**src/rtl/aes_key_sched_ctrl.sv**
```systemverilog
// AES-128 key schedule sequencer.
// Drives an external single-round KeyExpansion unit ten times, stores the eleven
// round keys in a register file and serves them through a registered read port.
module aes_key_sched_ctrl #(
   parameter int unsigned EXP_LAT = 1
) (
   input  logic         clk,
   input  logic         rst,
   input  logic [127:0] key_in,
   input  logic         key_valid,
   output logic         key_ready,
   input  logic         flush,
   output logic [127:0] exp_key_in,
   output logic [7:0]   exp_rcon,
   output logic         exp_start,
   input  logic [127:0] exp_key_out,
   output logic         busy,
   output logic         done,
   output logic         keys_valid,
   input  logic [3:0]   rk_rd_addr,
   output logic [127:0] rk_rd_data
);

   typedef enum logic [1:0] {StIdle, StRun, StCapture} state_e;

   localparam logic [3:0] LastCnt   = 4'(EXP_LAT - 1);
   localparam logic [3:0] LastRound = 4'd10;
   localparam logic [3:0] MaxAddr   = 4'd10;

   state_e         state_q;
   logic [3:0]     round_q;
   logic [3:0]     cnt_q;
   logic [127:0]   exp_key_q;
   logic [7:0]     rcon_q;
   logic           exp_start_q;
   logic           done_q;
   logic           keys_valid_q;
   logic [127:0]   rd_data_q;
   logic [127:0]   rk_q [0:10];

   // GF(2^8) doubling used to step the round constant.
   function automatic logic [7:0] xtime(input logic [7:0] b);
      return {b[6:0], 1'b0} ^ (b[7] ? 8'h1b : 8'h00);
   endfunction

   // Sequencer, register file and read port; flush overrides any state action.
   always_ff @(posedge clk) begin
      if (rst) begin
         state_q      <= StIdle;
         round_q      <= '0;
         cnt_q        <= '0;
         exp_key_q    <= '0;
         rcon_q       <= '0;
         exp_start_q  <= 1'b0;
         done_q       <= 1'b0;
         keys_valid_q <= 1'b0;
         rd_data_q    <= '0;
         for (int i = 0; i < 11; i++) begin
            rk_q[i] <= '0;
         end
      end else begin
         exp_start_q <= 1'b0;
         done_q      <= 1'b0;

         // Reads are gated by the validity flag as it stands before this edge.
         if (!flush && keys_valid_q && (rk_rd_addr <= MaxAddr)) begin
            rd_data_q <= rk_q[rk_rd_addr];
         end else begin
            rd_data_q <= '0;
         end

         if (flush) begin
            state_q      <= StIdle;
            keys_valid_q <= 1'b0;
         end else begin
            unique case (state_q)
               StIdle: begin
                  if (key_valid) begin
                     rk_q[0]      <= key_in;
                     exp_key_q    <= key_in;
                     rcon_q       <= 8'h01;
                     round_q      <= 4'd1;
                     cnt_q        <= '0;
                     keys_valid_q <= 1'b0;
                     exp_start_q  <= 1'b1;
                     state_q      <= StRun;
                  end
               end
               StRun: begin
                  if (cnt_q == LastCnt) begin
                     state_q <= StCapture;
                  end else begin
                     cnt_q <= cnt_q + 4'd1;
                  end
               end
               StCapture: begin
                  rk_q[round_q] <= exp_key_out;
                  if (round_q == LastRound) begin
                     done_q       <= 1'b1;
                     keys_valid_q <= 1'b1;
                     state_q      <= StIdle;
                  end else begin
                     exp_key_q   <= exp_key_out;
                     rcon_q      <= xtime(rcon_q);
                     round_q     <= round_q + 4'd1;
                     cnt_q       <= '0;
                     exp_start_q <= 1'b1;
                     state_q     <= StRun;
                  end
               end
               default: state_q <= StIdle;
            endcase
         end
      end
   end

   assign key_ready  = (state_q == StIdle);
   assign busy       = (state_q != StIdle);
   assign exp_key_in = exp_key_q;
   assign exp_rcon   = rcon_q;
   assign exp_start  = exp_start_q;
   assign done       = done_q;
   assign keys_valid = keys_valid_q;
   assign rk_rd_data = rd_data_q;

endmodule
```
**config.mk**
```make
export PLATFORM = asap7
export DESIGN_NAME = aes_key_sched_ctrl
export DESIGN_NICKNAME = d
export VERILOG_FILES = /design/src/rtl/aes_key_sched_ctrl.sv
export SDC_FILE = /design/constraint.sdc
export NUM_CORES = 2
export LEC_CHECK = 0
export BUFFER_PORTS_ARGS = -buffer_cell BUFx3_ASAP7_75t_R
export CORE_MARGIN = 0.5
export CORE_UTILIZATION = 65
export CORNER = BC
export DETAILED_ROUTE_END_ITERATION = 7
export GPL_ROUTABILITY_DRIVEN = 0
export MAX_ROUTING_LAYER = M5
export PLACE_DENSITY = 0.88
export SETUP_SLACK_MARGIN = 10.0
export SLEW_MARGIN = 5
export SYNTH_ARGS = -nofsm -noshare
export SYNTH_HDL_FRONTEND = slang
export SYNTH_SLANG_ARGS = --single-unit
```
**constraint.sdc**
```tcl
# times in ps, capacitances in fF
create_clock -name clk -period 510 [get_ports clk]
set_input_delay 51 -clock clk [delete_from_list [all_inputs] [get_ports clk]]
set_output_delay 51 -clock clk [all_outputs]
set_load 1 [all_outputs]
```
**asap7_excerpts/config.mk**
```make
# From asap7/config.mk (excerpt)
# The design's config.mk overrides what is set with ?=.
export DONT_USE_CELLS          = *x1p*_ASAP7* *xp*_ASAP7*
export DONT_USE_CELLS          += SDF* ICG*
export PLACE_DENSITY ?= 0.60
export MIN_ROUTING_LAYER       ?= M2
export MIN_CLK_ROUTING_LAYER   ?= M4
export MAX_ROUTING_LAYER       ?= M7
```
**asap7_excerpts/tech.lef**
```lef
# From asap7/lef/asap7_tech_1x_201209.lef (excerpt)
LAYER M1
  TYPE ROUTING ;
  DIRECTION VERTICAL ;
  PITCH 0.036 ;
  WIDTH 0.018 ;
END M1
LAYER M2
  TYPE ROUTING ;
  DIRECTION HORIZONTAL ;
  WIDTH 0.018 ;
  PITCH 0.045 0.036 ;
END M2
LAYER M3
  TYPE ROUTING ;
  DIRECTION VERTICAL ;
  PITCH 0.036 ;
  WIDTH 0.018 ;
END M3
LAYER M4
  TYPE ROUTING ;
  DIRECTION HORIZONTAL ;
  PITCH 0.048 ;
  WIDTH 0.024 ;
END M4
LAYER M5
  TYPE ROUTING ;
  DIRECTION VERTICAL ;
  PITCH 0.048 ;
  WIDTH 0.024 ;
END M5
LAYER M6
  TYPE ROUTING ;
  DIRECTION HORIZONTAL ;
  PITCH 0.064 ;
  WIDTH 0.032 ;
END M6
LAYER M7
  TYPE ROUTING ;
  DIRECTION VERTICAL ;
  PITCH 0.064 ;
  WIDTH 0.032 ;
  TYPE ROUTING ;
  DIRECTION VERTICAL ;
END M7
# From asap7/lef/asap7sc7p5t_28_R_1x_220121a.lef (excerpt)
SITE asap7sc7p5t
  CLASS CORE ;
  SIZE 0.054 BY 0.270 ;
END asap7sc7p5t
```
**asap7_excerpts/setRC.tcl**
```tcl
# From asap7/setRC.tcl (excerpt)
# Resistance in kohm and capacitance in fF, per um of wire. Final timing uses extracted values instead.
set_layer_rc -layer M2 -resistance 4.62311E-02 -capacitance 1.84542E-01
set_layer_rc -layer M3 -resistance 3.63251E-02 -capacitance 1.53955E-01
set_layer_rc -layer M4 -resistance 2.03083E-02 -capacitance 1.89434E-01
set_layer_rc -layer M5 -resistance 1.93005E-02 -capacitance 1.71593E-01
set_layer_rc -layer M6 -resistance 1.18619E-02 -capacitance 1.76146E-01
set_layer_rc -layer M7 -resistance 1.25311E-02 -capacitance 1.47030E-01
set_wire_rc -signal -resistance 3.23151E-02 -capacitance 1.73323E-01
set_wire_rc -clock -resistance 5.13971E-02 -capacitance 1.44549E-01
```
**asap7_excerpts/cells.lib**
```liberty
/* An excerpt, not the whole library; the values are those that the flow read. Cells: for some kinds
   of gate, the type with the most instances after synthesis. Some cells of the worst setup path
   after synthesis are included. Some of that path's arcs have their delay table, with only the
   index points near the path's slews and loads. Of an arc's conditions, only those that set its
   delay on the path are kept. Further tables are examples, with their first few index points only.
   All files have the units and conditions of the first. Everything else is left out. */
/* asap7/lib/NLDM/asap7sc7p5t_AO_RVT_FF_nldm_211120.lib.gz */
library (asap7sc7p5t_AO_RVT_FF_nldm_211120) {
  delay_model : table_lookup;
  capacitive_load_unit (1,ff);
  leakage_power_unit : "1pW";
  time_unit : "1ps";
  voltage_unit : "1V";
  input_threshold_pct_fall : 50;
  input_threshold_pct_rise : 50;
  nom_temperature : 0;
  nom_voltage : 0.77;
  output_threshold_pct_fall : 50;
  output_threshold_pct_rise : 50;
  slew_lower_threshold_pct_fall : 10;
  slew_lower_threshold_pct_rise : 10;
  slew_upper_threshold_pct_fall : 90;
  slew_upper_threshold_pct_rise : 90;
  operating_conditions (PVT_0P77V_0C) {
    process : 1;
    temperature : 0;
    voltage : 0.77;
  }
  lu_table_template (delay_template_7x7_x1) {
    variable_1 : input_net_transition;
    variable_2 : total_output_net_capacitance;
  }
  cell (AO211x2_ASAP7_75t_R) {
    area : 0.23328;
    pin (Y) {
      direction : output;
      function : "(A1 * A2) + (B) + (C)";
      timing () {
        related_pin : "B";
        timing_sense : positive_unate;
        timing_type : combinational;
        when : "(A1 * !A2 * !C)";
        cell_fall (delay_template_7x7_x1) {
          index_1 ("10, 20, 40");
          index_2 ("1.44, 2.88, 5.76");
          values ( \
            "18.0711, 20.5558, 24.6892", \
            "20.2656, 22.7499, 26.8783", \
            "23.4845, 26.068, 30.3102" \
          );
        }
      }
    }
    pin (A1) {
      direction : input;
      capacitance : 0.99904;
    }
    pin (A2) {
      direction : input;
      capacitance : 0.946684;
    }
    pin (B) {
      direction : input;
      capacitance : 0.903784;
    }
    pin (C) {
      direction : input;
      capacitance : 0.944065;
    }
  }
}
/* asap7/lib/NLDM/asap7sc7p5t_INVBUF_RVT_FF_nldm_220122.lib.gz */
library (asap7sc7p5t_INVBUF_RVT_FF_nldm_211120) {
  lu_table_template (delay_template_7x7_x1) {
    variable_1 : input_net_transition;
    variable_2 : total_output_net_capacitance;
  }
  cell (BUFx12f_ASAP7_75t_R) {
    area : 0.26244;
    pin (Y) {
      direction : output;
      function : "A";
      timing () {
        related_pin : "A";
        timing_sense : positive_unate;
        timing_type : combinational;
        cell_fall (delay_template_7x7_x1) {
          index_1 ("5, 10, 20");
          index_2 ("11.52, 23.04, 46.08");
          values ( \
            "13.9989, 16.9135, 22.1278", \
            "15.603, 18.5397, 23.7199", \
            "18.6264, 21.5805, 26.7748" \
          );
        }
      }
    }
    pin (A) {
      direction : input;
      capacitance : 2.60175;
    }
  }
  cell (BUFx2_ASAP7_75t_R) {
    area : 0.0729;
    leakage_power () {
      value : 86.9786;
    }
    pin (Y) {
      direction : output;
      function : "A";
    }
    pin (A) {
      direction : input;
      capacitance : 0.577042;
    }
  }
  cell (BUFx3_ASAP7_75t_R) {
    area : 0.08748;
    pin (Y) {
      direction : output;
      function : "A";
      timing () {
        related_pin : "A";
        timing_sense : positive_unate;
        timing_type : combinational;
        cell_fall (delay_template_7x7_x1) {
          index_1 ("5, 10");
          index_2 ("1.44, 2.88, 5.76, 11.52");
          values ( \
            "12.1753, 13.7857, 16.5021, 21.2998", \
            "13.7892, 15.4008, 18.1104, 22.91" \
          );
        }
      }
    }
    pin (A) {
      direction : input;
      capacitance : 0.693513;
    }
  }
  cell (BUFx6f_ASAP7_75t_R) {
    area : 0.1458;
    pin (Y) {
      direction : output;
      function : "A";
      timing () {
        related_pin : "A";
        timing_sense : positive_unate;
        timing_type : combinational;
        cell_fall (delay_template_7x7_x1) {
          index_1 ("5, 10, 20");
          index_2 ("2.88, 5.76, 11.52, 23.04, 46.08");
          values ( \
            "11.6621, 13.293, 16.0337, 20.8956, 30.1405", \
            "13.3651, 14.9841, 17.745, 22.5971, 31.841", \
            "16.4406, 18.0847, 20.795, 25.6444, 34.9128" \
          );
        }
      }
    }
    pin (A) {
      direction : input;
      capacitance : 1.33316;
    }
  }
  cell (INVx1_ASAP7_75t_R) {
    area : 0.04374;
    leakage_power () {
      value : 32.6162;
    }
    pin (Y) {
      direction : output;
      function : "!A";
    }
    pin (A) {
      direction : input;
      capacitance : 0.683716;
    }
  }
}
/* asap7/lib/NLDM/asap7sc7p5t_OA_RVT_FF_nldm_211120.lib.gz */
library (asap7sc7p5t_OA_RVT_FF_nldm_211120) {
  lu_table_template (delay_template_7x7_x1) {
    variable_1 : input_net_transition;
    variable_2 : total_output_net_capacitance;
  }
  cell (OA21x2_ASAP7_75t_R) {
    area : 0.10206;
    pin (Y) {
      direction : output;
      function : "(A1 * B) + (A2 * B)";
      timing () {
        related_pin : "B";
        timing_sense : positive_unate;
        timing_type : combinational;
        when : "(A1 * !A2)";
        cell_rise (delay_template_7x7_x1) {
          index_1 ("10, 20");
          index_2 ("1.44, 2.88");
          values ( \
            "17.1387, 19.688", \
            "18.9316, 21.4773" \
          );
        }
      }
    }
    pin (A1) {
      direction : input;
      capacitance : 0.618357;
    }
    pin (A2) {
      direction : input;
      capacitance : 0.64849;
    }
    pin (B) {
      direction : input;
      capacitance : 0.636321;
    }
  }
  cell (OAI21x1_ASAP7_75t_R) {
    area : 0.11664;
    leakage_power () {
      value : 91.5746;
    }
    pin (Y) {
      direction : output;
      function : "(!A1 * !A2) + (!B)";
      timing () {
        related_pin : "B";
        timing_sense : negative_unate;
        timing_type : combinational;
        when : "(!A1 * A2)";
        cell_rise (delay_template_7x7_x1) {
          index_1 ("5, 10, 20");
          index_2 ("0.72, 1.44");
          values ( \
            "4.5153, 5.54415", \
            "5.77036, 7.0775", \
            "7.50921, 9.28714" \
          );
        }
      }
    }
    pin (A1) {
      direction : input;
      capacitance : 1.23921;
    }
    pin (A2) {
      direction : input;
      capacitance : 1.07892;
    }
    pin (B) {
      direction : input;
      capacitance : 1.37889;
    }
  }
}
/* asap7/lib/NLDM/asap7sc7p5t_SIMPLE_RVT_FF_nldm_211120.lib.gz */
library (asap7sc7p5t_SIMPLE_RVT_FF_nldm_250407) {
  lu_table_template (delay_template_7x7) {
    variable_1 : input_net_transition;
    variable_2 : total_output_net_capacitance;
  }
  cell (OR2x2_ASAP7_75t_R) {
    area : 0.08748;
    pin (Y) {
      direction : output;
      function : "(A) + (B)";
      timing () {
        related_pin : "A";
        timing_sense : positive_unate;
        timing_type : combinational;
        cell_fall (delay_template_7x7) {
          index_1 ("5, 10");
          index_2 ("1.44, 2.88, 5.76");
          values ( \
            "16.6202, 19.0773, 23.1727", \
            "17.8061, 20.2612, 24.362" \
          );
        }
      }
    }
    pin (A) {
      direction : input;
      capacitance : 0.574119;
    }
    pin (B) {
      direction : input;
      capacitance : 0.572042;
    }
  }
  cell (OR3x1_ASAP7_75t_R) {
    area : 0.08748;
    cell_leakage_power : 72.8067;
    leakage_power () {
      value : 72.8067;
    }
    pin (Y) {
      direction : output;
      function : "(A) + (B) + (C)";
    }
    pin (A) {
      direction : input;
      capacitance : 0.653695;
    }
    pin (B) {
      direction : input;
      capacitance : 0.613187;
    }
    pin (C) {
      direction : input;
      capacitance : 0.646268;
    }
  }
}
/* asap7/lib/NLDM/asap7sc7p5t_SEQ_RVT_FF_nldm_220123.lib */
library (asap7sc7p5t_SEQ_RVT_FF_nldm_220123) {
  power_lut_template (passive_power_template_7x1) {
    variable_1 : input_transition_time;
  }
  cell (DFFHQNx1_ASAP7_75t_R) {
    area : 0.2916;
    leakage_power () {
      value : 150.698;
    }
    pin (QN) {
      direction : output;
      function : "IQN";
    }
    pin (CLK) {
      direction : input;
      capacitance : 0.52201;
      internal_power () {
        when : "(!D * !QN)";
        fall_power (passive_power_template_7x1) {
          index_1 ("5, 10");
          values ( \
            "0.729938, 0.724046" \
          );
        }
      }
    }
    pin (D) {
      direction : input;
      capacitance : 0.62135;
    }
    ff (IQN,IQNN) {
      clocked_on : "CLK";
      next_state : "!D";
    }
  }
}
```
# After elaboration in Yosys (flattened, before gate mapping)
# Memories as Yosys holds them, arrays and structs flattened. A register that Yosys moved wholly into a read port is not among the register bits.
# Cells that the tools add are included.
# totals
ff_bits	149
mem_bits_rw	1408
input_bits	264
output_inout_bits	269
wordCells	80
memories	1
# memory_table
name	depth	word_bits	rd	rd_ports_with_merged_regs	wr	line_no	rtl
rk_q	11	128	1	1	11	39	logic [127:0] rk_q [0:10];
# op_classes
addsub	2
order_cmp	1
eq_ne	8
n_mux	39
bitwise_logic	5
n_reduce_logical	16
# op_table
cell	n
$mux 128	4
$pmux 128 s2	1
$reduce_or 128->1	1
$mux 4	6
$mux 1	17
$mux 8	2
$pmux 8 s2	1
$pmux 4 s3	1
$ne 2x2->1 const B	5
$add 4x1->4 const B	2
$pmux 4 s2	1
$xor 8x5->8	1
$pmux 2 s3	1
$mux 5	1
$reduce_and 5->1	1
$eq 4x4->1 const B	1
$le 4x4->1 const B	1
$logic_not 4->1	1
$mux 2	2
$pmux 1 s2	2
$reduce_and 4->1	1
$reduce_bool 2->1	2
$reduce_or 2->1	2
$not 1->1	3
10 further kinds	11

# Longest topological paths before layout
# depth
word_depth	7
ltp_mapped	10
mapped_depth_nobuf	6

# Worst setup path after synthesis
# No wires, ideal clock.
# synth_path
path_kind	input port to flip-flop
startpoint	input port rst
endpoint	memory rk_q[5][85]
arrival_time_ps	234.6
required_time_ps	495.0
path_slack_ps	260.3
cell_stages	10
n_path_buf	5
cell_sequence	BUFx6f OR2x2 BUFx3 OR5x1 AO211x2 BUFx6f BUFx12f BUFx6f OAI21x1 OA21x2
# synth_rtl
item	line_no	rtl
start, declared	8	input logic rst,
end, declared	39	

# Use of the excerpt's cells after synthesis
# synth_cell_usage
cell_type	n	total_area_um2
DFFHQNx1	1813	528.671
OR3x1	1540	134.719
OAI21x1	1537	179.276
BUFx2	914	66.631
INVx1	795	34.773
OA21x2	274	27.964
OR2x2	130	11.372
BUFx3	80	6.998
BUFx12f	10	2.624
BUFx6f	7	1.021
AO211x2	2	0.467
types not in the excerpt (24)	2797	277.122
total	9899	1271.638

# Slew, load and delay along the worst setup path after synthesis
# No wires, ideal clock.
# synth_path_start
path_kind	input port to flip-flop
input_arrival_ps	51.0
# synth_path_arcs
cell_type	pins	edges	input_slew_ps	output_load_fF	arc_delay_ps
BUFx6f	A to Y	fall to fall	0.0	7.40	12.4
OR2x2	A to Y	fall to fall	9.7	0.69	16.5
BUFx3	A to Y	fall to fall	6.2	5.36	16.5
OR5x1	E to Y	fall to fall	12.1	3.21	41.9
AO211x2	B to Y	fall to fall	24.4	1.33	20.8
BUFx6f	A to Y	fall to fall	7.8	5.35	14.0
BUFx12f	A to Y	fall to fall	8.0	24.70	18.2
BUFx6f	A to Y	fall to fall	15.9	13.79	20.5
OAI21x1	B to Y	fall to rise	15.3	0.64	6.5
OA21x2	B to Y	rise to rise	13.5	0.62	16.3
# synth_path_end
arrival_time_ps	234.6
required_time_ps	495.0
path_slack_ps	260.3

==> impl_results.md <==
- Filler instances: roughly 9100
- Failing checks: max-slew violations, negative setup slack
- Via density: about 9.4
- Drt pass-1 iters: 5
- Clock buffer depth: 3
- Latest clock arrival within the worst-skew pair: between 80 and 90 ps
- Seq cells post-synth: 1813
- M4 Routed Length: ~5.8 mm
- Ys async rst share: 0%
- Final setup fails: 70
- Syn_nets: 10160
- Post-Route WL: about 33 mm
- Drc violations: 0
- CTS tree: done
- Pleak: ~900 nW
- First-pass GRT wire length: 48.52 mm
- Post-Place Worst Slack: -48.26 ps
- Final Max Tran Viols: 94
- Relative slew slack: -35.78%
- Die height: 45.23 microns
- Nets@finish: 10000
- Synth warn: 1
- Startpoint Class: input pin
- Port bufs: between 500 and 600
- Cts bufs inserted: slightly below 90
- Worst endpoint required time: 573 ps
- Crit end category: register
- Via Count: roughly 96000
- Fmax: ~1900 MHz
- Crit share post-route: 103.4%
- Worst VDD drop: around 5.4 mV
- Die W: roughly 45 microns
- Crit path max-delay cell type: OR3x1
- Die area: a little over 0.002 sq mm
- Outcome: complete, but fails checks
- Layout area overhead: 4.881%
- Clock root buffer: BUFx16f
- Worst-path clk slew: 26 ps
- Largest net degree at the start of global routing: roughly 180
- Ratio of cells with drive above 1 in the final layout: around a quarter
- WL per Instance: 3.227 microns
- Hold violation count in the final report: 0
- Ant diodes: 0
- Kind of critical path: in2reg
- Register area share after synthesis: between 40% and 50%
- Post-Route Skew: 13.40 ps
- Initial DRC count: about 3100
- Power Dens Cells: between 8000 and 9000 mW/mm^2
- Final HPWL DP: ~19 mm
- Core area: about 0.0019 sq mm
- Overall Power: around 0.012 W
- Worst min path class: in2reg
- Synth cell types: 35
- WL M3: 16.33 mm
- Avg Synthesized Cell Area: 0.1285 sq um
- Critical path, cell by cell: BUFx2, BUFx12, BUFx24, BUFx24, BUFx6f, BUFx6f, OR3x1, OAI21x1
- Data arrival time of the critical path: a little under 600 ps
- Grt total ovfl: 0
- # rows: ~160
- RSZ-0062 raised after global routing: false
- Routed Antenna Nets: 0
- Worst-path maximum fanout: roughly 160
- Post-Syn Instances: slightly below 10000
- # clock sinks: approximately 1800
- Min cycle time layout: around 530 ps
- Initial core utilization: roughly two thirds
- Slew @ Worst Pin: around 430 ps
- Final WS setup: -17.35 ps
- Ports: ~530
- Wl on M2: 9.832 mm
- Slowest stage delay, CP: between 60 and 70 ps
- Mapped cell area: 0.001272 sq mm
- Post-cts sizing count: 0
- Vias in the first global route: 84650
- Seq. cell area: 528.7 sq um
- Total Routing Usage GR: roughly a quarter
- Max cap viols: 0
- Multi-input gate area: approximately 630 sq um
- H-tree Lvls: 3
- Top_reg_cell synth: DFFHQNx1
==> sequential cells by signal, indices dropped and copies added, names as in the netlist <==
| name | count |
|---|---|
| rk_q | 1536 |
| exp_key_in | 128 |
| rk_rd_data | 128 |
| exp_rcon | 8 |
| cnt_q | 4 |
| round_q | 4 |
| state_q | 2 |
| done | 1 |
| exp_start | 1 |
| keys_valid | 1 |
==> critical path: cells and delay by family <==
kind / cells / cell delay (ps)
and+or+nand+nor: 1 / 69
AOI/OAI and AO/OA: 1 / 7
buffers and inverters: 6 / 202
==> metrics by stage <==
stage | hold WS [ps] | utilization (%) | std cells | TNS, ps | instance area (sq um)
detailed placement | 36.17 | 65.68 | 10010 | -2086 | 1277
finish | 9.053 | 68.61 | 10220 | -764.1 | 1334
global placement | 35.89 | 65.65 | 10010 | -33118 | 1276
global route | 5.818 | 68.61 | 10220 | 0 | 1334
CTS | 0.05149 | 68.49 | 10210 | 0 | 1332
floorplan | 35.26 | - | 9899 | 0 | 1272
==> final cells by class <==
type | count | share of cell area (%)
Tap cell | 408 | 0.8920
Inverter | 796 | 2.621
Timing Repair Buffer | 765 | 5.525
Multi-Input combinational cell | 6272 | 47.41
Sequential cell | 1813 | 39.64
Clock buffer | 139 | 3.652
Clock inverter | 24 | 0.2624
==> logic make-up (layout without fill, tap and decap cells) <==
logic type	Yosys count	count (layout)	share of synthesized area [%]
flops	1813	1813	41.57
buf+inv	1815	1724	8.883
compound gates	3378	3378	29.51
xor+xnor	3	3	0.03784
simple gates	2890	2891	19.99
==> cells in the mapped netlist (9+ instances only) <==
library cell | number | area [sq um]
DFFHQNx1 | 1813 | 528.7
OR3x1 | 1540 | 134.7
OAI21x1 | 1537 | 179.3
BUFx2 | 914 | 66.63
INVx1 | 795 | 34.77
OA211x2 | 772 | 90.05
NAND2x1 | 640 | 55.99
AO21x1 | 524 | 45.84
AND2x2 | 394 | 34.47
OA21x2 | 274 | 27.96
AO32x1 | 255 | 29.74
AND3x1 | 140 | 12.25
OR2x2 | 130 | 11.37
BUFx3 | 80 | 6.998
NAND2x2 | 13 | 1.895
BUFx12f | 10 | 2.624
AND4x1 | 9 | 0.9185
AOI21x1 | 9 | 1.050
==> cells in the final DEF, fill, tap and decap left out, types with 3 or more instances in the layout <==
master        count
OA21x2          274
NAND2x2          18
BUFx2            47
AO21x1          521
OR2x2           129
BUFx24           96
AND4x1            8
INVx8             3
OA211x2         772
OR4x2             3
AO21x2            3
AND5x2            7
OAI21x1        1537
BUFx12           14
INVx3            11
OR3x1          1539
NOR2x2            4
AND3x1          137
DFFHQNx1       1812
AND2x2          394
BUFx3           638
BUFx16f          13
AOI21x1           9
OR4x1             3
BUFx4f           12
CKINVDCx5p33      4
NOR2x1            5
AO32x1          255
INVx5             7
INVx1           792
NAND2x1         635
BUFx6f           82
XNOR2x2           3
==> path summary, 6_finish.rpt <==
kind	from	to	slack (ps)	cells after the start
setup / recovery	rst	rk_q[8][1]	-17	8
hold / removal	key_in[102]	rk_q[2][102]	9	4
hold reg to reg	rk_q[11][4]	rk_q[11][4]	36	1
setup reg to reg	state_q[1]	rk_q[11][80]	62	7
==> metal layers <==
layer | GRT usage [%] | share of wire (%)
M4 | 5.281 | 18
M5 | 3.452 | 2.9
M3 | 38.95 | 50
M6 | - | 0
M7 | - | 0
M2 | 42.78 | 30
==> power by group <==
part | switching, W | internal, W | total (W)
Combinational | 0.000701 | 0.000529 | 0.00123
Sequential | 0.0000545 | 0.00544 | 0.00550
Clock | 0.00197 | 0.00287 | 0.00484
==> what timing repair did <==
action / in CTS / in global routing
hold buffers: 34 / 0
setup buffers: 0 / 4
setup endpoints to repair: 0 / 34
endpoints found under the hold margin: 68 / 0
Note: power is estimated with default switching activity, not from simulation.
